Note: the PDK is modified. The flow below ran on ASAP7 with modified .lib files, in which the cells' delays, pin capacitances and power were randomly rescaled. The results are therefore not those of the original ASAP7. The other PDK files (.lef, .gds, wire RC) are unchanged.

## config.mk

```make
export PLATFORM = asap7
export DESIGN_NAME = if_stage
export DESIGN_NICKNAME = d
export VERILOG_FILES = /design/src/rtl/branchmux.sv /design/src/rtl/if_stage_pkg.sv /design/src/rtl/rv32i_types.sv /design/src/rtl/if_stage_ifid_reg.sv /design/src/rtl/if_stage.sv
export SDC_FILE = /design/constraint.sdc
export NUM_CORES = 1
export LEC_CHECK = 0
export BUFFER_PORTS_ARGS = -buffer_cell BUFx2_ASAP7_75t_R
export CELL_PAD_IN_SITES_DETAIL_PLACEMENT = 0
export CELL_PAD_IN_SITES_GLOBAL_PLACEMENT = 1
export CORE_MARGIN = 1
export CORE_UTILIZATION = 44
export CORNER = TC
export CTS_BUF_LIST = BUFx8_ASAP7_75t_R
export CTS_CLUSTER_DIAMETER = 8
export CTS_CLUSTER_SIZE = 40
export DETAILED_ROUTE_END_ITERATION = 6
export PLACE_DENSITY_LB_ADDON = 0.2
export SYNTH_ARGS = -nofsm -noshare
export SYNTH_HDL_FRONTEND = slang
export SYNTH_SLANG_ARGS = --single-unit
export TC_NLDM_LIB_FILES = /design/modified/asap7sc7p5t_AO_RVT_TT_nldm_211120.lib /design/modified/asap7sc7p5t_INVBUF_RVT_TT_nldm_220122.lib /design/modified/asap7sc7p5t_OA_RVT_TT_nldm_211120.lib /design/modified/asap7sc7p5t_SIMPLE_RVT_TT_nldm_211120.lib /design/modified/asap7sc7p5t_SEQ_RVT_TT_nldm_220123.lib
```

## constraint.sdc

```tcl
# times in ps, capacitances in fF
create_clock -name clk -period 1560 [get_ports clk]
set_clock_uncertainty 10 [all_clocks]
set_input_delay 156 -clock clk [delete_from_list [all_inputs] [get_ports clk]]
set_output_delay 156 -clock clk [all_outputs]
set_load 1 [all_outputs]
```

## src/rtl/branchmux.sv

```systemverilog
`default_nettype none
// +--------------------------------------------------------------------+
// | branchmux : PC-source select encoding shared by EX and IF          |
// | Rev 1.0                                                            |
// +--------------------------------------------------------------------+
package branchmux;
  typedef enum logic {
    pcplus4  = 1'b0,
    br_taken = 1'b1
  } branchmux_sel_t;
endpackage
`default_nettype wire

```

## src/rtl/if_stage_pkg.sv

```systemverilog
`default_nettype none
// +--------------------------------------------------------------------+
// | if_stage_pkg : RV32I immediate decoders used by the IF/ID register |
// | Rev 1.0                                                            |
// +--------------------------------------------------------------------+
package if_stage_pkg;
  function automatic logic [31:0] imm_i(input logic [31:0] ir);
    return {{21{ir[31]}}, ir[30:20]};
  endfunction

  function automatic logic [31:0] imm_s(input logic [31:0] ir);
    return {{21{ir[31]}}, ir[30:25], ir[11:7]};
  endfunction

  function automatic logic [31:0] imm_b(input logic [31:0] ir);
    return {{20{ir[31]}}, ir[7], ir[30:25], ir[11:8], 1'b0};
  endfunction

  function automatic logic [31:0] imm_u(input logic [31:0] ir);
    return {ir[31:12], 12'h000};
  endfunction

  function automatic logic [31:0] imm_j(input logic [31:0] ir);
    return {{12{ir[31]}}, ir[19:12], ir[20], ir[30:21], 1'b0};
  endfunction
endpackage
`default_nettype wire

```

## src/rtl/rv32i_types.sv

```systemverilog
`default_nettype none
// +--------------------------------------------------------------------+
// | rv32i_types : opcode encodings, fetch FSM states, bubble encoding  |
// | Rev 1.0                                                            |
// +--------------------------------------------------------------------+
package rv32i_types;
  typedef enum logic [6:0] {
    op_lui   = 7'b0110111,
    op_auipc = 7'b0010111,
    op_jal   = 7'b1101111,
    op_jalr  = 7'b1100111,
    op_br    = 7'b1100011,
    op_load  = 7'b0000011,
    op_store = 7'b0100011,
    op_imm   = 7'b0010011,
    op_reg   = 7'b0110011,
    op_csr   = 7'b1110011
  } rv32i_opcode;

  typedef enum logic [1:0] {
    REQ   = 2'd0,
    HOLD  = 2'd1,
    FLUSH = 2'd2
  } fetch_state_t;

  localparam logic [31:0] NOP_INSTR = 32'h0000_0013;
endpackage
`default_nettype wire

```

## src/rtl/if_stage_ifid_reg.sv

```systemverilog
`default_nettype none
// +--------------------------------------------------------------------+
// | ifid_reg : IF/ID pipeline register plus field/immediate decode     |
// | Rev 1.0                                                            |
// +--------------------------------------------------------------------+
module ifid_reg
  import rv32i_types::rv32i_opcode;
  import if_stage_pkg::*;
#(
  parameter logic [31:0] NOP_INSTR = 32'h0000_0013
) (
  input  logic        clk,
  input  logic        rst,
  input  logic        i_load,
  input  logic        i_bubble,
  input  logic [31:0] i_instr,
  input  logic [31:0] i_pc,
  output logic        o_valid,
  output logic [31:0] o_pc,
  output logic [31:0] o_instr,
  output rv32i_opcode o_opcode,
  output logic [2:0]  o_funct3,
  output logic [6:0]  o_funct7,
  output logic [4:0]  o_rs1,
  output logic [4:0]  o_rs2,
  output logic [4:0]  o_rd,
  output logic [31:0] o_i_imm,
  output logic [31:0] o_s_imm,
  output logic [31:0] o_b_imm,
  output logic [31:0] o_u_imm,
  output logic [31:0] o_j_imm
);
  logic        r_valid;
  logic [31:0] r_pc;
  logic [31:0] r_instr;

  // A bubble leaves the PC field untouched; only the word and valid change.
  always_ff @(posedge clk or negedge rst) begin
    if (!rst) begin
      r_valid <= 1'b0;
      r_pc    <= '0;
      r_instr <= NOP_INSTR;
    end else if (i_load) begin
      if (i_bubble) begin
        r_valid <= 1'b0;
        r_instr <= NOP_INSTR;
      end else begin
        r_valid <= 1'b1;
        r_pc    <= i_pc;
        r_instr <= i_instr;
      end
    end
  end

  assign o_valid  = r_valid;
  assign o_pc     = r_pc;
  assign o_instr  = r_instr;
  assign o_opcode = rv32i_opcode'(r_instr[6:0]);
  assign o_funct3 = r_instr[14:12];
  assign o_funct7 = r_instr[31:25];
  assign o_rs1    = r_instr[19:15];
  assign o_rs2    = r_instr[24:20];
  assign o_rd     = r_instr[11:7];
  assign o_i_imm  = imm_i(r_instr);
  assign o_s_imm  = imm_s(r_instr);
  assign o_b_imm  = imm_b(r_instr);
  assign o_u_imm  = imm_u(r_instr);
  assign o_j_imm  = imm_j(r_instr);
endmodule
`default_nettype wire

```

## src/rtl/if_stage.sv

```systemverilog
`default_nettype none
// +--------------------------------------------------------------------+
// | if_stage : PC owner, instruction-memory handshake and IF/ID stage  |
// | Rev 1.0                                                            |
// +--------------------------------------------------------------------+
module if_stage
  import branchmux::branchmux_sel_t, branchmux::br_taken;
  import rv32i_types::rv32i_opcode, rv32i_types::fetch_state_t;
  import rv32i_types::REQ, rv32i_types::HOLD, rv32i_types::FLUSH;
#(
  parameter logic [31:0] RESET_PC  = 32'h0000_0060,
  parameter logic [31:0] NOP_INSTR = rv32i_types::NOP_INSTR
) (
  input  logic           clk,
  input  logic           rst,
  input  logic           pipeline_en,
  input  branchmux_sel_t branchmux_sel,
  input  logic [31:0]    br_target,
  output logic           inst_read,
  output logic [31:0]    inst_addr,
  input  logic           inst_resp,
  input  logic [31:0]    inst_rdata,
  output logic           valid_id,
  output logic [31:0]    pc_id,
  output logic [31:0]    instr_id,
  output rv32i_opcode    opcode_id,
  output logic [2:0]     funct3_id,
  output logic [6:0]     funct7_id,
  output logic [4:0]     rs1_id,
  output logic [4:0]     rs2_id,
  output logic [4:0]     rd_id,
  output logic [31:0]    i_imm,
  output logic [31:0]    s_imm,
  output logic [31:0]    b_imm,
  output logic [31:0]    u_imm,
  output logic [31:0]    j_imm
);
  fetch_state_t r_state, w_next_state;
  logic [31:0]  r_pc, w_next_pc;
  logic [31:0]  r_hold, w_next_hold;
  logic [31:0]  r_redir_pc, w_next_redir_pc;
  logic         w_redirect;
  logic         w_deliver;
  logic [31:0]  w_deliver_instr;
  logic [31:0]  w_pc_plus4;

  assign w_redirect = (branchmux_sel == br_taken) && pipeline_en;
  assign w_pc_plus4 = r_pc + 32'd4;

  always_ff @(posedge clk or negedge rst) begin
    if (!rst) begin
      r_state    <= REQ;
      r_pc       <= RESET_PC;
      r_hold     <= '0;
      r_redir_pc <= '0;
    end else begin
      r_state    <= w_next_state;
      r_pc       <= w_next_pc;
      r_hold     <= w_next_hold;
      r_redir_pc <= w_next_redir_pc;
    end
  end

  // The request address is always r_pc; in FLUSH r_pc still holds the
  // abandoned address so it stays stable until memory answers.
  always_comb begin
    w_next_state    = r_state;
    w_next_pc       = r_pc;
    w_next_hold     = r_hold;
    w_next_redir_pc = r_redir_pc;
    inst_read       = 1'b0;
    inst_addr       = r_pc;
    w_deliver       = 1'b0;
    w_deliver_instr = inst_rdata;
    case (r_state)
      REQ: begin
        inst_read = 1'b1;
        if (w_redirect) begin
          if (inst_resp) begin
            w_next_pc = br_target;
          end else begin
            w_next_redir_pc = br_target;
            w_next_state    = FLUSH;
          end
        end else if (inst_resp) begin
          if (pipeline_en) begin
            w_deliver = 1'b1;
            w_next_pc = w_pc_plus4;
          end else begin
            w_next_hold  = inst_rdata;
            w_next_state = HOLD;
          end
        end
      end
      HOLD: begin
        w_deliver_instr = r_hold;
        if (w_redirect) begin
          w_next_hold  = '0;
          w_next_pc    = br_target;
          w_next_state = REQ;
        end else if (pipeline_en) begin
          w_deliver    = 1'b1;
          w_next_pc    = w_pc_plus4;
          w_next_state = REQ;
        end
      end
      FLUSH: begin
        inst_read = 1'b1;
        if (w_redirect) w_next_redir_pc = br_target;
        if (inst_resp) begin
          w_next_pc    = w_redirect ? br_target : r_redir_pc;
          w_next_state = REQ;
        end
      end
      default: w_next_state = REQ;
    endcase
  end

  ifid_reg #(
    .NOP_INSTR (NOP_INSTR)
  ) u_ifid_reg (
    .clk      (clk),
    .rst      (rst),
    .i_load   (pipeline_en),
    .i_bubble (!w_deliver),
    .i_instr  (w_deliver_instr),
    .i_pc     (r_pc),
    .o_valid  (valid_id),
    .o_pc     (pc_id),
    .o_instr  (instr_id),
    .o_opcode (opcode_id),
    .o_funct3 (funct3_id),
    .o_funct7 (funct7_id),
    .o_rs1    (rs1_id),
    .o_rs2    (rs2_id),
    .o_rd     (rd_id),
    .o_i_imm  (i_imm),
    .o_s_imm  (s_imm),
    .o_b_imm  (b_imm),
    .o_u_imm  (u_imm),
    .o_j_imm  (j_imm)
  );
endmodule
`default_nettype wire

```

## asap7_excerpts/config.mk

```make
# Excerpt of asap7/config.mk
# A value set with ?= is a default, which the design's own settings replace.
export DONT_USE_CELLS          = *x1p*_ASAP7* *xp*_ASAP7*
export DONT_USE_CELLS          += SDF* ICG*
export PLACE_DENSITY ?= 0.60
export MIN_ROUTING_LAYER       ?= M2
export MIN_CLK_ROUTING_LAYER   ?= M4
export MAX_ROUTING_LAYER       ?= M7
```

## asap7_excerpts/tech.lef

```lef
# Excerpt of asap7/lef/asap7_tech_1x_201209.lef
LAYER M2
  TYPE ROUTING ;
  DIRECTION HORIZONTAL ;
  WIDTH 0.018 ;
  PITCH 0.045 0.036 ;
END M2
LAYER M3
  TYPE ROUTING ;
  DIRECTION VERTICAL ;
  PITCH 0.036 ;
  WIDTH 0.018 ;
END M3
LAYER M4
  TYPE ROUTING ;
  DIRECTION HORIZONTAL ;
  PITCH 0.048 ;
  WIDTH 0.024 ;
END M4
LAYER M5
  TYPE ROUTING ;
  DIRECTION VERTICAL ;
  PITCH 0.048 ;
  WIDTH 0.024 ;
END M5
LAYER M6
  TYPE ROUTING ;
  DIRECTION HORIZONTAL ;
  PITCH 0.064 ;
  WIDTH 0.032 ;
END M6
LAYER M7
  TYPE ROUTING ;
  DIRECTION VERTICAL ;
  PITCH 0.064 ;
  WIDTH 0.032 ;
  TYPE ROUTING ;
  DIRECTION VERTICAL ;
END M7
# Excerpt of asap7/lef/asap7sc7p5t_28_R_1x_220121a.lef
SITE asap7sc7p5t
  CLASS CORE ;
  SIZE 0.054 BY 0.270 ;
END asap7sc7p5t
```

## asap7_excerpts/setRC.tcl

```tcl
# Excerpt of asap7/setRC.tcl
# kohm/um and fF/um, for estimates until the routed wires are extracted.
set_layer_rc -layer M2 -resistance 4.62311E-02 -capacitance 1.84542E-01
set_layer_rc -layer M3 -resistance 3.63251E-02 -capacitance 1.53955E-01
set_layer_rc -layer M4 -resistance 2.03083E-02 -capacitance 1.89434E-01
set_layer_rc -layer M5 -resistance 1.93005E-02 -capacitance 1.71593E-01
set_layer_rc -layer M6 -resistance 1.18619E-02 -capacitance 1.76146E-01
set_layer_rc -layer M7 -resistance 1.25311E-02 -capacitance 1.47030E-01
set_wire_rc -signal -resistance 3.23151E-02 -capacitance 1.73323E-01
set_wire_rc -clock -resistance 5.13971E-02 -capacitance 1.44549E-01
```

## asap7_excerpts/modified/cells.lib

```liberty
/* modified .lib (not the original values) */
/* Excerpt of the modified library that the flow read. Cells: for some kinds of gate, the type with
   the most total area after synthesis of the first run. Some cells of the worst setup path after
   synthesis of the first run are included. Delay tables are given for some arcs of that path, cut
   to the rows and columns near its slews and loads. Further tables are examples, with their first
   few index points only. Units and nominal conditions, the same in each file, are given once. Other
   cells, attributes and tables are omitted. */
/* /design/modified/asap7sc7p5t_AO_RVT_TT_nldm_211120.lib (modified) */
library (asap7sc7p5t_AO_RVT_TT_nldm_211120) {
  delay_model : table_lookup;
  capacitive_load_unit (1,ff);
  leakage_power_unit : "1pW";
  time_unit : "1ps";
  voltage_unit : "1V";
  input_threshold_pct_fall : 50;
  input_threshold_pct_rise : 50;
  nom_voltage : 0.7;
  output_threshold_pct_fall : 50;
  output_threshold_pct_rise : 50;
  slew_lower_threshold_pct_fall : 10;
  slew_lower_threshold_pct_rise : 10;
  slew_upper_threshold_pct_fall : 90;
  slew_upper_threshold_pct_rise : 90;
  lu_table_template (delay_template_7x7_x1) {
    variable_1 : input_net_transition;
    variable_2 : total_output_net_capacitance;
  }
  power_lut_template (power_template_7x7_x1) {
    variable_1 : input_transition_time;
    variable_2 : total_output_net_capacitance;
  }
  cell (AO21x1_ASAP7_75t_R) {
    area : 0.08748;
    leakage_power () {
      value : 148.026;
    }
    pin (Y) {
      direction : output;
      function : "(A1 * A2) + (B)";
      max_capacitance : 46.08;
      timing () {
        related_pin : "A1";
        timing_sense : positive_unate;
        timing_type : combinational;
        cell_rise (delay_template_7x7_x1) {
          index_1 ("5, 10");
          index_2 ("0.72, 1.44, 2.88");
          values ( \
            "21.877, 26.171, 33.9734", \
            "23.3307, 27.6225, 35.4179" \
          );
        }
      }
      internal_power () {
        related_pin : "B";
        when : "(!A1 * !A2)";
        rise_power (power_template_7x7_x1) {
          index_1 ("5, 10");
          index_2 ("0.72, 1.44, 2.88");
          values ( \
            "0.202144, 0.210252, 0.21689", \
            "0.193824, 0.201474, 0.208356" \
          );
        }
      }
    }
    pin (A1) {
      direction : input;
      capacitance : 0.561585;
    }
    pin (A2) {
      direction : input;
      capacitance : 0.57572;
    }
    pin (B) {
      direction : input;
      capacitance : 0.576444;
    }
  }
}
/* /design/modified/asap7sc7p5t_INVBUF_RVT_TT_nldm_220122.lib (modified) */
library (asap7sc7p5t_INVBUF_RVT_TT_nldm_211120) {
  lu_table_template (delay_template_7x7_x1) {
    variable_1 : input_net_transition;
    variable_2 : total_output_net_capacitance;
  }
  power_lut_template (power_template_7x7_x1) {
    variable_1 : input_transition_time;
    variable_2 : total_output_net_capacitance;
  }
  cell (BUFx2_ASAP7_75t_R) {
    area : 0.0729;
    leakage_power () {
      value : 192.361;
    }
    pin (Y) {
      direction : output;
      function : "A";
      max_capacitance : 92.16;
      timing () {
        related_pin : "A";
        timing_sense : positive_unate;
        timing_type : combinational;
        cell_rise (delay_template_7x7_x1) {
          index_1 ("160, 320");
          index_2 ("1.44, 2.88");
          values ( \
            "53.1335, 57.6791", \
            "67.6891, 72.955" \
          );
        }
      }
      internal_power () {
        related_pin : "A";
        rise_power (power_template_7x7_x1) {
          index_1 ("5, 10");
          index_2 ("1.44, 2.88");
          values ( \
            "0.220717, 0.231272", \
            "0.216088, 0.225767" \
          );
        }
      }
    }
    pin (A) {
      direction : input;
      capacitance : 0.577021;
    }
  }
  cell (INVx1_ASAP7_75t_R) {
    area : 0.04374;
    leakage_power () {
      value : 69.576;
    }
    pin (Y) {
      direction : output;
      function : "!A";
      max_capacitance : 46.08;
      timing () {
        related_pin : "A";
        timing_sense : negative_unate;
        timing_type : combinational;
        cell_rise (delay_template_7x7_x1) {
          index_1 ("20, 40, 80");
          index_2 ("11.52, 23.04, 46.08");
          values ( \
            "94.6719, 172.87, 328.78", \
            "107.522, 185.413, 341.921", \
            "134.08, 211.612, 367.248" \
          );
        }
      }
    }
    pin (A) {
      direction : input;
      capacitance : 0.483544;
    }
  }
}
/* /design/modified/asap7sc7p5t_OA_RVT_TT_nldm_211120.lib (modified) */
library (asap7sc7p5t_OA_RVT_TT_nldm_211120) {
  lu_table_template (delay_template_7x7_x1) {
    variable_1 : input_net_transition;
    variable_2 : total_output_net_capacitance;
  }
  cell (OA21x2_ASAP7_75t_R) {
    area : 0.10206;
    leakage_power () {
      value : 291.628;
    }
    pin (Y) {
      direction : output;
      function : "(A1 * B) + (A2 * B)";
      max_capacitance : 92.16;
      timing () {
        related_pin : "A1";
        timing_sense : positive_unate;
        timing_type : combinational;
        cell_rise (delay_template_7x7_x1) {
          index_1 ("5, 10");
          index_2 ("1.44, 2.88, 5.76");
          values ( \
            "22.0866, 25.9483, 32.6509", \
            "23.6792, 27.5382, 34.2325" \
          );
        }
      }
    }
    pin (A1) {
      direction : input;
      capacitance : 0.615699;
    }
    pin (A2) {
      direction : input;
      capacitance : 0.649229;
    }
    pin (B) {
      direction : input;
      capacitance : 0.635646;
    }
  }
}
/* /design/modified/asap7sc7p5t_SIMPLE_RVT_TT_nldm_211120.lib (modified) */
library (asap7sc7p5t_SIMPLE_RVT_TT_nldm_211120) {
  lu_table_template (delay_template_7x7_x1) {
    variable_1 : input_net_transition;
    variable_2 : total_output_net_capacitance;
  }
  cell (AND3x1_ASAP7_75t_R) {
    area : 0.08748;
    leakage_power () {
      value : 116.882;
    }
    pin (Y) {
      direction : output;
      function : "(A * B * C)";
      max_capacitance : 46.08;
      timing () {
        related_pin : "A";
        timing_sense : positive_unate;
        timing_type : combinational;
        cell_rise (delay_template_7x7_x1) {
          index_1 ("5, 10, 20");
          index_2 ("0.72, 1.44");
          values ( \
            "42.4922, 49.8301", \
            "45.0061, 52.4357", \
            "50.5663, 57.7823" \
          );
        }
      }
    }
    pin (A) {
      direction : input;
      capacitance : 0.477702;
    }
    pin (B) {
      direction : input;
      capacitance : 0.447942;
    }
    pin (C) {
      direction : input;
      capacitance : 0.447355;
    }
  }
  cell (NAND2x1_ASAP7_75t_R) {
    area : 0.08748;
    leakage_power () {
      value : 190.682;
    }
    pin (Y) {
      direction : output;
      function : "(!A) + (!B)";
      max_capacitance : 46.08;
      timing () {
        related_pin : "A";
        timing_sense : negative_unate;
        timing_type : combinational;
        cell_rise (delay_template_7x7_x1) {
          index_1 ("5, 10, 20");
          index_2 ("0.72, 1.44");
          values ( \
            "14.6317, 18.8112", \
            "17.0504, 21.3671", \
            "22.2085, 26.4438" \
          );
        }
      }
    }
    pin (A) {
      direction : input;
      capacitance : 0.782245;
    }
    pin (B) {
      direction : input;
      capacitance : 0.782361;
    }
  }
  cell (NOR2x1_ASAP7_75t_R) {
    area : 0.08748;
    leakage_power () {
      value : 178.076;
    }
    pin (Y) {
      direction : output;
      function : "(!A * !B)";
      max_capacitance : 46.08;
      timing () {
        related_pin : "A";
        timing_sense : negative_unate;
        timing_type : combinational;
        cell_rise (delay_template_7x7_x1) {
          index_1 ("5, 10");
          index_2 ("0.72, 1.44");
          values ( \
            "13.0096, 16.9424", \
            "15.1173, 19.0811" \
          );
        }
      }
    }
    pin (A) {
      direction : input;
      capacitance : 0.911238;
    }
    pin (B) {
      direction : input;
      capacitance : 0.925634;
    }
  }
  cell (OR4x1_ASAP7_75t_R) {
    area : 0.10206;
    leakage_power () {
      value : 174.989;
    }
    pin (Y) {
      direction : output;
      function : "(A) + (B) + (C) + (D)";
      max_capacitance : 46.08;
      timing () {
        related_pin : "A";
        timing_sense : positive_unate;
        timing_type : combinational;
        cell_rise (delay_template_7x7_x1) {
          index_1 ("5, 10, 20");
          index_2 ("0.72, 1.44, 2.88");
          values ( \
            "21.5944, 26.4995, 35.8163", \
            "24.3062, 29.1882, 38.5136", \
            "28.9701, 33.8549, 43.1925" \
          );
        }
      }
    }
    pin (A) {
      direction : input;
      capacitance : 0.542519;
    }
    pin (B) {
      direction : input;
      capacitance : 0.502188;
    }
    pin (C) {
      direction : input;
      capacitance : 0.498477;
    }
    pin (D) {
      direction : input;
      capacitance : 0.516181;
    }
  }
  cell (TIEHIx1_ASAP7_75t_R) {
    area : 0.04374;
    leakage_power () {
      value : 1.20126;
    }
    pin (H) {
      direction : output;
      function : "1";
    }
  }
  cell (XNOR2x2_ASAP7_75t_R) {
    area : 0.16038;
    leakage_power () {
      value : 319.325;
    }
    pin (Y) {
      direction : output;
      function : "(A * B) + (!A * !B)";
      max_capacitance : 92.16;
      timing () {
        related_pin : "A";
        timing_sense : positive_unate;
        timing_type : combinational;
        when : "B";
        cell_rise (delay_template_7x7_x1) {
          index_1 ("5, 10");
          index_2 ("1.44, 2.88");
          values ( \
            "28.8239, 33.6883", \
            "30.3436, 35.2075" \
          );
        }
      }
    }
    pin (A) {
      direction : input;
      capacitance : 0.885116;
    }
    pin (B) {
      direction : input;
      capacitance : 0.855717;
    }
  }
}
/* /design/modified/asap7sc7p5t_SEQ_RVT_TT_nldm_220123.lib (modified) */
library (asap7sc7p5t_SEQ_RVT_TT_nldm_220123) {
  lu_table_template (delay_template_7x7) {
    variable_1 : input_net_transition;
    variable_2 : total_output_net_capacitance;
  }
  power_lut_template (passive_power_template_7x1) {
    variable_1 : input_transition_time;
  }
  cell (DFFASRHQNx1_ASAP7_75t_R) {
    area : 0.37908;
    leakage_power () {
      value : 429.947;
    }
    pin (QN) {
      direction : output;
      function : "IQN";
      max_capacitance : 46.08;
      timing () {
        related_pin : "CLK";
        timing_sense : non_unate;
        timing_type : rising_edge;
        cell_fall (delay_template_7x7) {
          index_1 ("5, 10");
          index_2 ("0.72, 1.44");
          values ( \
            "65.3954, 72.6663", \
            "67.5348, 74.8224" \
          );
        }
      }
    }
    pin (CLK) {
      direction : input;
      capacitance : 0.337916;
      internal_power () {
        when : "(!D * !RESETN * !SETN * !QN)";
        rise_power (passive_power_template_7x1) {
          index_1 ("5, 10, 20");
          values ( \
            "0.509997, 0.504446, 0.495125" \
          );
        }
      }
    }
    pin (D) {
      direction : input;
      capacitance : 0.410026;
    }
    pin (RESETN) {
      direction : input;
      capacitance : 0.540047;
    }
    pin (SETN) {
      direction : input;
      capacitance : 0.787999;
    }
    ff (IQN,IQNN) {
      clear : "!SETN";
      clocked_on : "CLK";
      next_state : "!D";
      preset : "!RESETN";
    }
  }
}
```

# results with the modified .lib
Use of the excerpt's cells after synthesis of the first run
Cells by type
  DFFASRHQNx1: count 163, area 61.790 sq um
  BUFx2: count 256, area 18.662 sq um
  AO21x1: count 80, area 6.998 sq um
  INVx1: count 149, area 6.517 sq um
  NAND2x1: count 61, area 5.336 sq um
  OA21x2: count 50, area 5.103 sq um
  AND3x1: count 41, area 3.587 sq um
  NOR2x1: count 40, area 3.499 sq um
  OR4x1: count 26, area 2.654 sq um
  XNOR2x2: count 1, area 0.160 sq um
  TIEHIx1: count 1, area 0.044 sq um
  other types (21): count 194, area 23.372 sq um
  all cells: count 1062, area 137.723 sq um

Worst setup path after synthesis of the first run, arc by arc
OpenSTA, ideal clock, no wires.
Launch
  kind: register to output
  launch clock arrival: 0.0 ps
Arc by arc
  DFFASRHQNx1: pins CLK to QN, edges rise to fall, input transition 0.0 ps, load 0.48 fF, arc delay 60.9 ps, output arrival 60.9 ps
  INVx1: pins A to Y, edges fall to rise, input transition 23.8 ps, load 45.26 fF, arc delay 325.7 ps, output arrival 386.6 ps
  BUFx2: pins A to Y, edges rise to rise, input transition 680.4 ps, load 1.00 fF, arc delay 98.4 ps, output arrival 485.0 ps
At the end point
  arrival: 485.0 ps
  data required time: 1394.0 ps
  path slack: 909.0 ps

# results with the modified .lib
==> results of run 1 <==
==> per-stage QoR <==
stage	instance area (um^2)	hold WS (ps)
finish	161.3	64.24
global route	161.3	67.04
CTS	161.3	63.84
detailed placement	156.8	64.39
global placement	156.8	63.14
floorplan	145.4	60.33
==> power groups by stage <==
stage	combinational (mW)	clock, mW	sequential [mW]
4_1_cts	0.169	0.0966	0.295
5_1_grt	0.176	0.101	0.297
2_1_floorplan	0.134	0	0.294
3_3_place_gp	0.168	0	0.301
3_5_place_dp	0.169	0	0.300
6_report	0.168	0.0957	0.295
==> worst paths after layout <==
path	cells past startpoint	slack (ps)	endpoint	startpoint
worst max-delay path	5	952	r_hold[30]	r_state[0]
worst min-delay path	1	64	u_ifid_reg.o_instr[4]	u_ifid_reg.o_instr[4]
worst max register to register	5	952	r_hold[30]	r_state[0]
worst min register to register	1	64	u_ifid_reg.o_instr[4]	u_ifid_reg.o_instr[4]
max in group asynchronous	2	1223	u_ifid_reg.o_pc[17]	rst
min in group asynchronous	1	92	r_redir_pc[9]	rst
==> state kept, by name, summed over array words and instances, names as in the netlist <==
| name | flops |
|---|---|
| r_redir_pc | 32 |
| inst_addr | 32 |
| r_hold | 32 |
| r_state | 2 |
| u_ifid_reg.o_instr | 32 |
| u_ifid_reg.o_pc | 32 |
| u_ifid_reg.o_valid | 1 |
==> cells in the final DEF (no fill, tap or decap), types with 2 or more instances in the layout <==
cell         Yosys  final
OA211x2         22     22
AND3x1          41     41
OA21x2          50     50
OR5x1            2      2
OAI22x1          8      8
INVx3            0      4
OR2x2            9      9
BUFx3            0     14
OAI21x1         10     10
TIEHIx1          1    163
TIELOx1          1     14
DFFASRHQNx1    163    163
AO22x1          33     33
INVx1          149    146
BUFx2          256    343
AO21x1          80     80
INVx2            0      4
AO32x1          35     35
AND4x1           5      5
OA222x2          3      3
OA22x2           3      3
AOI221x1         3      3
NAND2x1         61     61
AOI22x1          5      5
NOR2x1          40     40
OR3x1           20     20
AOI21x1         15     15
NOR3x1           2      2
OR4x1           26     26
BUFx8            0     17
AND2x2           7      7
INVx4            0      3
AO221x1          7      7
OA31x2           2      2
INVx6            0      5
==> routing by layer <==
metal	up-vias	share of wire, %	track usage, %
M1	3781	-	-
M2	5580	37	23.76
M3	823	47	20.51
M4	231	9.8	3.054
M5	0	5.9	3.327
M6	0	0	0
M7	-	0	0
==> layout make-up <==
| class | instances | area [um^2] | share of cell area (%) |
|---|---|---|---|
| tie | 177 | 7.742 | 4.799 |
| multi-input combinational | 491 | 50.52 | 31.31 |
| tap | 130 | 3.791 | 2.350 |
| inverter | 149 | 6.576 | 4.076 |
| sequential | 163 | 61.79 | 38.30 |
| clock inverter | 15 | 1.604 | 0.9941 |
| clock buffer | 17 | 2.974 | 1.844 |
| timing repair buffer | 358 | 26.33 | 16.32 |
==> cell families after synthesis <==
logic type	synth area share, %
and+or+nand+nor	14.11
DFF	44.87
AOI/OAI and AO/OA	22.45
xor gates and xnor gates	0.1165
other	0.06352
buffers and inverters	18.39
==> results.ini, run 1 <==
[power]
power_frac_seq_pct = 52.8
swShare_pct = 23.59
peakVddDrop_uv = 890.5
p_comb_share_pct = 30.1
intPower_mw = 0.4270
power_switching_mw = 0.1319
power.density_nw_per_um2 = 3465
clockPowerShare_pct = 17.1
finalPower_mw = 0.5591
p_leak_nw = 165.1

[drt]
drc = 0
post_drt_via_cell_ratio = 6.943
m4_length_um = 333
vias = 10415
m2_length_um = 1253
wl_m3_um = 1599
wl_per_cell_um = 2.258
firstDrtPassIters = 4
dr.first_iter.drc_count = 266
wl_um = 3387
ant_nets = 0

[global_routing]
grt.total_usage_pct = 10.33
grt_pass1_wl_um = 5083
grt_max_degree = 95
grt_pass1_vias = 9307
grt_overflow = 0

[setup_path]
required_ps = 1604
crit_arrival_ps = 652
startpoint_type = flip-flop
path_buf_inv = 2
cp_top_family = buffers and inverters
worst_path_max_delay_cell = INVx2
end_kind = flip-flop
critPathMaxFanout = 36
crit_type = reg -> reg
crit_chain = INVx2, NAND2x1, BUFx3, OA21x2, AO22x1
slowest_delay_ps = 155

[yosys]
synthCells = 1062
syn-cell-area_um2 = 137.7
ys.flop_type = DFFASRHQNx1
ys_ff_latch = 163
yosysSeqAreaShare_pct = 44.87
synth.most_common_cell = BUFx2
synth_common_cells = BUFx2, DFFASRHQNx1, INVx1, AO21x1, NAND2x1
synthTopCellsByArea = DFFASRHQNx1, BUFx2, AO21x1
avgSynthCellArea_um2 = 0.1297
yosysWarnings = 1
yosys.area.top_type = DFFASRHQNx1
synthDistinctLibCells = 32
synth_top_area_share_pct = 44.87
synthArstFlopShare_pct = 100.0

[die]
fp.coreArea_um2 = 309.9
start_util_pct = 44.44
io_pins = 359
die_h_um = 19.69
die_x_um = 19.69
die_area_um2 = 387.7
placementRows = 65

[clocking]
cts_tree = built
htreeDepth = 4
cts-root-buf = BUFx8
cts_buffers = 17
clk_pin_slew_ps = 19
postCtsSetupRepairBufs = 0
holdBufCountCts = 0
clk_latency_ps = 80
clk_path_buf_depth = 2
ctsResizeCount = 0
clock_sinks = 163

[sta]
worst_slack_ps = 952.4
min_period_ps = 607.6
fmax_ghz = 1.646
timing.max_slew.rel_slack_pct = 22.40
setup_viol = 0
fin_tns_setup_ps = 0
slew_viol_final = 0
finalCritPeriodShare_pct = 38.95
tightest_slew_ps = 248.3
hold_violations = 0
rsz0062_at_grt = false

[finish]
fin_nets = 1426
diodes = 0
utilization_pct = 52.06
drive_above_1_share_pct = 35.84
fin_cells = 1500
areaGrowthSynthToFinish_pct = 17.14
fill_cells = 1795

[job]
cap_violations = 0

[place]
dp_hpwl_um = 2370
placed_cells = 1468
io_buffers = 344
place_ws_ps = 946.8
gp_congestion = 0.5539

[min_path]
hold_class = reg -> reg

[outcome]
status = complete, no violations

(Power assumes the default switching activity.)
==> run 2, diff against run 1 <==
--- a/config.mk
+++ b/config.mk
@@ -5,11 +5,12 @@
 export SDC_FILE = /design/constraint.sdc
 export NUM_CORES = 1
 export LEC_CHECK = 0
+export ABC_AREA = 1
 export BUFFER_PORTS_ARGS = -buffer_cell BUFx2_ASAP7_75t_R
 export CELL_PAD_IN_SITES_DETAIL_PLACEMENT = 0
 export CELL_PAD_IN_SITES_GLOBAL_PLACEMENT = 1
 export CORE_MARGIN = 1
-export CORE_UTILIZATION = 44
+export CORE_UTILIZATION = 38
 export CORNER = TC
 export CTS_BUF_LIST = BUFx8_ASAP7_75t_R
 export CTS_CLUSTER_DIAMETER = 8
==> constraint.sdc (replaced) <==
# times in ps, capacitances in fF
create_clock -name clk -period 505 [get_ports clk]
set_clock_uncertainty 10 [all_clocks]
set_input_delay 50.5 -clock clk [delete_from_list [all_inputs] [get_ports clk]]
set_output_delay 50.5 -clock clk [all_outputs]
set_load 1 [all_outputs]
# results with the modified .lib
==> results.ini, run 2 <==
[outcome]
status = complete, no violations

[drt]
wl_m3_um = 1799
wl_per_cell_um = 2.212
m2_length_um = 1490
topRoutingLayerUsed = M5
vias = 11637
wl_um = 3875
post_drt_via_cell_ratio = 6.642
drc = 0
dr.first_iter.drc_count = 205
ant_nets = 0
firstDrtPassIters = 4
m4_length_um = 359

[yosys]
syn-cell-area_um2 = 154.6
synth_common_cells = BUFx2, DFFASRHQNx1, INVx1, NOR2x1, AO21x1
avgSynthCellArea_um2 = 0.1250
yosysSeqAreaShare_pct = 39.97
synth_adder_area_share_pct = 0
ys.flop_type = DFFASRHQNx1
yosysWarnings = 1
synth_top_area_share_pct = 39.97
ys_ff_latch = 163
synth-simple-area-share_pct = 17.37
yosys.area.top_type = DFFASRHQNx1
synthDistinctLibCells = 31
synth_xor_area_share_pct = 0.2075
synthCells = 1237
synth_comb_area_leader = compound AO/OA/AOI/OAI gates
synthTopCellsByArea = DFFASRHQNx1, BUFx2, NOR2x1
synth_compound_area_share_pct = 25.30
synth.most_common_cell = BUFx2
synthArstFlopShare_pct = 100.0

[setup_path]
required_ps = 551
r2r_cells = 5
reg2reg_setup_slack_ps = 32
end_kind = flip-flop
reg2reg_from = r_state[1]
critPathMaxFanout = 31
crit_type = reg -> reg
startpoint = r_state[1]
r2r_end = r_hold[7]
startpoint_type = flip-flop
crit_arrival_ps = 519

[min_path]
hp-start = inst_resp
hold_class = in -> reg
min_to = r_state[1]
worstHoldPathCells = 3

[finish]
fin_nets = 1660
layout_commonest_cell = BUFx2
areaGrowthSynthToFinish_pct = 18.51
diodes = 0
fill_cells = 2184
layout_common_cells = BUFx2, DFFASRHQNx1, TIEHIx1
drive_above_1_share_pct = 33.04
final_area_um2 = 183.2

[job]
cap_violations = 0

[sta]
fmax_ghz = 2.115
slew_viol_final = 0
rsz0062_at_grt = false
timing.max_slew.rel_slack_pct = 33.13
tightest_slew_ps = 214.0
finalCritPeriodShare_pct = 93.63
fin_tns_setup_ps = 0
min_period_ps = 472.8
hold_violations = 0
setup_viol = 0

[clocking]
cts_tree = built
clk_path_buf_depth = 2
clk_pin_slew_ps = 21
htreeDepth = 4
cts-root-buf = BUFx8
cts_buffers = 17
clock_sinks = 163
postCtsSetupRepairBufs = 0
clk_latency_ps = 83

[global_routing]
grt_overflow = 0
grt_max_degree = 85
grt_pass1_wl_um = 5814
grt.total_usage_pct = 9.405
grt_pass1_vias = 10660

[power]
power.density_nw_per_um2 = 13370
p_leak_nw = 192.1
peakVddDrop_uv = 3540

[die]
die_h_um = 22.17
start_util_pct = 38.42
die_x_um = 22.17
io_pins = 359
fp.coreArea_um2 = 402.4
placementRows = 74
die_area_um2 = 491.5

[place]
io_buffers = 344
dp_hpwl_um = 2779
gp_congestion = 0.5599
postPlaceCellArea_um2 = 175.3

[run 2: cell types whose count changed after synthesis, moves of 14 or more]
cell     delta
AO21x1     +44
OA21x2     -22
AOI21x1    +17
AOI22x1    +26
OAI21x1    +64
NOR2x1     +96
OR4x1      -26
AND2x2     +15
OA211x2    -17
NAND2x1    +48
AND3x1     -36
BUFx2      -14
[run 2: critical path, cell delays in order, from the launching register on]
cell	delay, ps
DFFASRHQNx1	88
BUFx3	70
NAND2x1	28
OR3x1	79
INVx2	104
AO22x1	63
[run 2: logic make-up after synthesis]
kind of cell / after synthesis
AO/OA/AOI/OAI: 356
XOR/XNOR: 2
AND/OR/NAND/NOR: 296
buffers and inverters: 418
flip-flops: 163
other: 2
[run 2: what timing repair did]
| action | CTS | global route |
|---|---|---|
| setup endpoints to repair | 0 | 5 |
| hold buffers | 46 | 0 |
| resized for setup | 0 | 1 |
| hold endpoints to repair | 125 | 0 |
[run 2: per-layer routing]
metal	vias to the layer above	GRT usage [%]
M7	-	0
M6	0	0
M5	0	3.634
M4	224	3.169
M3	669	18.22
M2	6412	21.28
M1	4332	-
[run 2: cell type report]
cell class                      instances  area, um^2  area share (%)
Clock buffer                           17       2.974           1.623
Clock inverter                         15       1.604          0.8753
Inverter                              162       7.363           4.018
Multi-Input combinational cell        654       66.30           36.18
Sequential cell                       163       61.79           33.72
Tap cell                              148       4.316           2.355
Tie cell                              177       7.742           4.225
Timing Repair Buffer                  416       31.14           17.00
[run 2: through the flow]
stage | setup WS, ps | util [%] | std cells | total power [mW] | hold WS [ps]
after floorplan | 99.40 | - | 1412 | 1.965 | 7.165
after global placement | 18.94 | 43.55 | 1674 | 2.163 | 59.60
after detailed placement | 12.87 | 43.55 | 1674 | 2.168 | 59.92
after CTS | 9.579 | 45.53 | 1752 | 2.464 | 0.7159
after global routing | 15.92 | 45.53 | 1752 | 2.529 | 1.403
final | 32.16 | 45.53 | 1752 | 2.449 | 5.895
[run 2: power by group]
| part | switching, mW | total [mW] | leakage, nW | internal (mW) |
|---|---|---|---|---|
| Combinational | 0.403 | 0.978 | 142 | 0.575 |
| Clock | 0.135 | 0.299 | 8.10 | 0.164 |
| Sequential | 0.125 | 1.17 | 41.8 | 1.05 |
[run 2: how the worst max path moves through the flow]
stage | cells after the start | slack, ps | to
floorplan | 7 | 99 | r_redir_pc[12]
global placement | 7 | 19 | r_hold[25]
detailed placement | 7 | 13 | r_hold[31]
CTS | 7 | 10 | r_hold[31]
global route | 5 | 16 | r_hold[7]
finish | 5 | 32 | r_hold[7]
==> run 3, diff against run 2 <==
--- a/config.mk
+++ b/config.mk
@@ -6,7 +6,7 @@
 export NUM_CORES = 1
 export LEC_CHECK = 0
 export ABC_AREA = 1
-export BUFFER_PORTS_ARGS = -buffer_cell BUFx2_ASAP7_75t_R
+export BUFFER_PORTS_ARGS = -buffer_cell BUFx3_ASAP7_75t_R
 export CELL_PAD_IN_SITES_DETAIL_PLACEMENT = 0
 export CELL_PAD_IN_SITES_GLOBAL_PLACEMENT = 1
 export CORE_MARGIN = 1
# results with the modified .lib
==> results.ini, run 3 (synthesis gave the netlist of run 2 again) <==
[outcome]
status = complete, no violations

[die]
die_h_um = 22.17
start_util_pct = 38.42
fp.coreArea_um2 = 402.4
die_x_um = 22.17
die_area_um2 = 491.5
io_pins = 359
placementRows = 74

[finish]
drive_above_1_share_pct = 32.98
multi_input_area_um2 = 66.30
seq_area_um2 = 61.79
areaGrowthSynthToFinish_pct = 21.52
fin_nets = 1664
layout_common_cells = BUFx3, DFFASRHQNx1, TIEHIx1
fill_cells = 2236
layout_commonest_cell = BUFx3
diodes = 0

[global_routing]
grt_max_degree = 75
grt_pass1_vias = 10732
grt_overflow = 0
grt.total_usage_pct = 9.330
grt_pass1_wl_um = 5780

[setup_path]
required_ps = 551
critPathMaxFanout = 32
startpoint = r_state[1]
crit_type = reg -> reg
crit_arrival_ps = 503
reg2reg_from = r_state[1]
end_kind = flip-flop
reg2reg_setup_slack_ps = 48
startpoint_type = flip-flop

[sta]
min_period_ps = 457.4
hold_ws_ps = 5.585
tightest_slew_ps = 207.8
finalCritPeriodShare_pct = 90.58
setup_viol = 0
slew_viol_final = 0
timing.max_slew.rel_slack_pct = 35.07
hold_violations = 0
fin_tns_setup_ps = 0
fmax_ghz = 2.186
rsz0062_at_grt = false

[clocking]
htreeDepth = 4
cts_tree = built
cts-root-buf = BUFx8
clock_sinks = 163
clk_path_buf_depth = 2
clk_latency_ps = 81
clk_pin_slew_ps = 19
cts_buffers = 17

[drt]
dr.first_iter.drc_count = 183
firstDrtPassIters = 4
post_drt_via_cell_ratio = 6.632
ant_nets = 0
wl_um = 3852
drc = 0
vias = 11639
wl_per_cell_um = 2.195

[power]
p_leak_nw = 213.6
power.density_nw_per_um2 = 13330
peakVddDrop_uv = 2914
finalPower_mw = 2.504

[place]
gp_congestion = 0.5699
io_buffers = 344
dp_hpwl_um = 2817

[job]
cap_violations = 0

[min_path]
hold_class = in -> async

run 3: cell type report:
class	instances	share of cell area, %
flip-flops and latches	163	32.89
clock inverters	14	0.5587
tie cells	177	4.121
repair buffers	420	19.35
multi-input cells	654	35.29
inverters	162	3.919
clock buffers	17	1.583
well taps	148	2.297
run 3: report_power, final:
group / total, mW / switching, mW / internal (mW)
Combinational: 1.05 / 0.408 / 0.642
Clock: 0.283 / 0.125 / 0.158
Sequential: 1.17 / 0.123 / 1.05
Total: 2.50 / 0.656 / 1.85
run 3: timing repair:
item | 4_1_cts | 5_1_grt
setup endpoints to repair | 0 | 5
hold buffers | 48 | 0
setup buffers | 0 | 0
gates resized for setup | 0 | 1
hold endpoints to repair | 116 | 0
run 3: critical path, stage by stage (launching register included):
cell         delay [ps]
DFFASRHQNx1          88
INVx2                39
NOR2x1               28
BUFx3                65
INVx1                50
OA21x2               68
INVx2                59
OAI21x1              22
run 3: path summary, 6_finish.rpt:
path                       depth (start not counted)           end
hold / removal                                     2     r_hold[2]
setup reg to reg                                   7    r_hold[17]
hold reg to reg                                    1     r_hold[1]
max in group asynchronous                          3  inst_addr[6]
setup / recovery                                   7    r_hold[17]
min in group clk                                   3    r_hold[28]
run 3: per-layer routing:
layer,track usage [%],vias to the layer above,wire length [um]
M6,0,2,0
M3,18.05,726,1799
M5,3.435,2,208
M1,-,4339,-
M2,20.93,6346,1429
M4,3.393,224,404
M7,0.1848,-,9
run 3: through the flow:
stage	cell area, um^2	utilization (%)	instances	setup slack, ps
global placement	180.3	44.81	1676	20.13
floorplan	162.3	-	1412	99.40
global route	187.9	46.69	1755	22.68
finish	187.9	46.69	1755	47.56
detailed placement	180.3	44.81	1676	16.73
CTS	187.9	46.68	1755	14.85
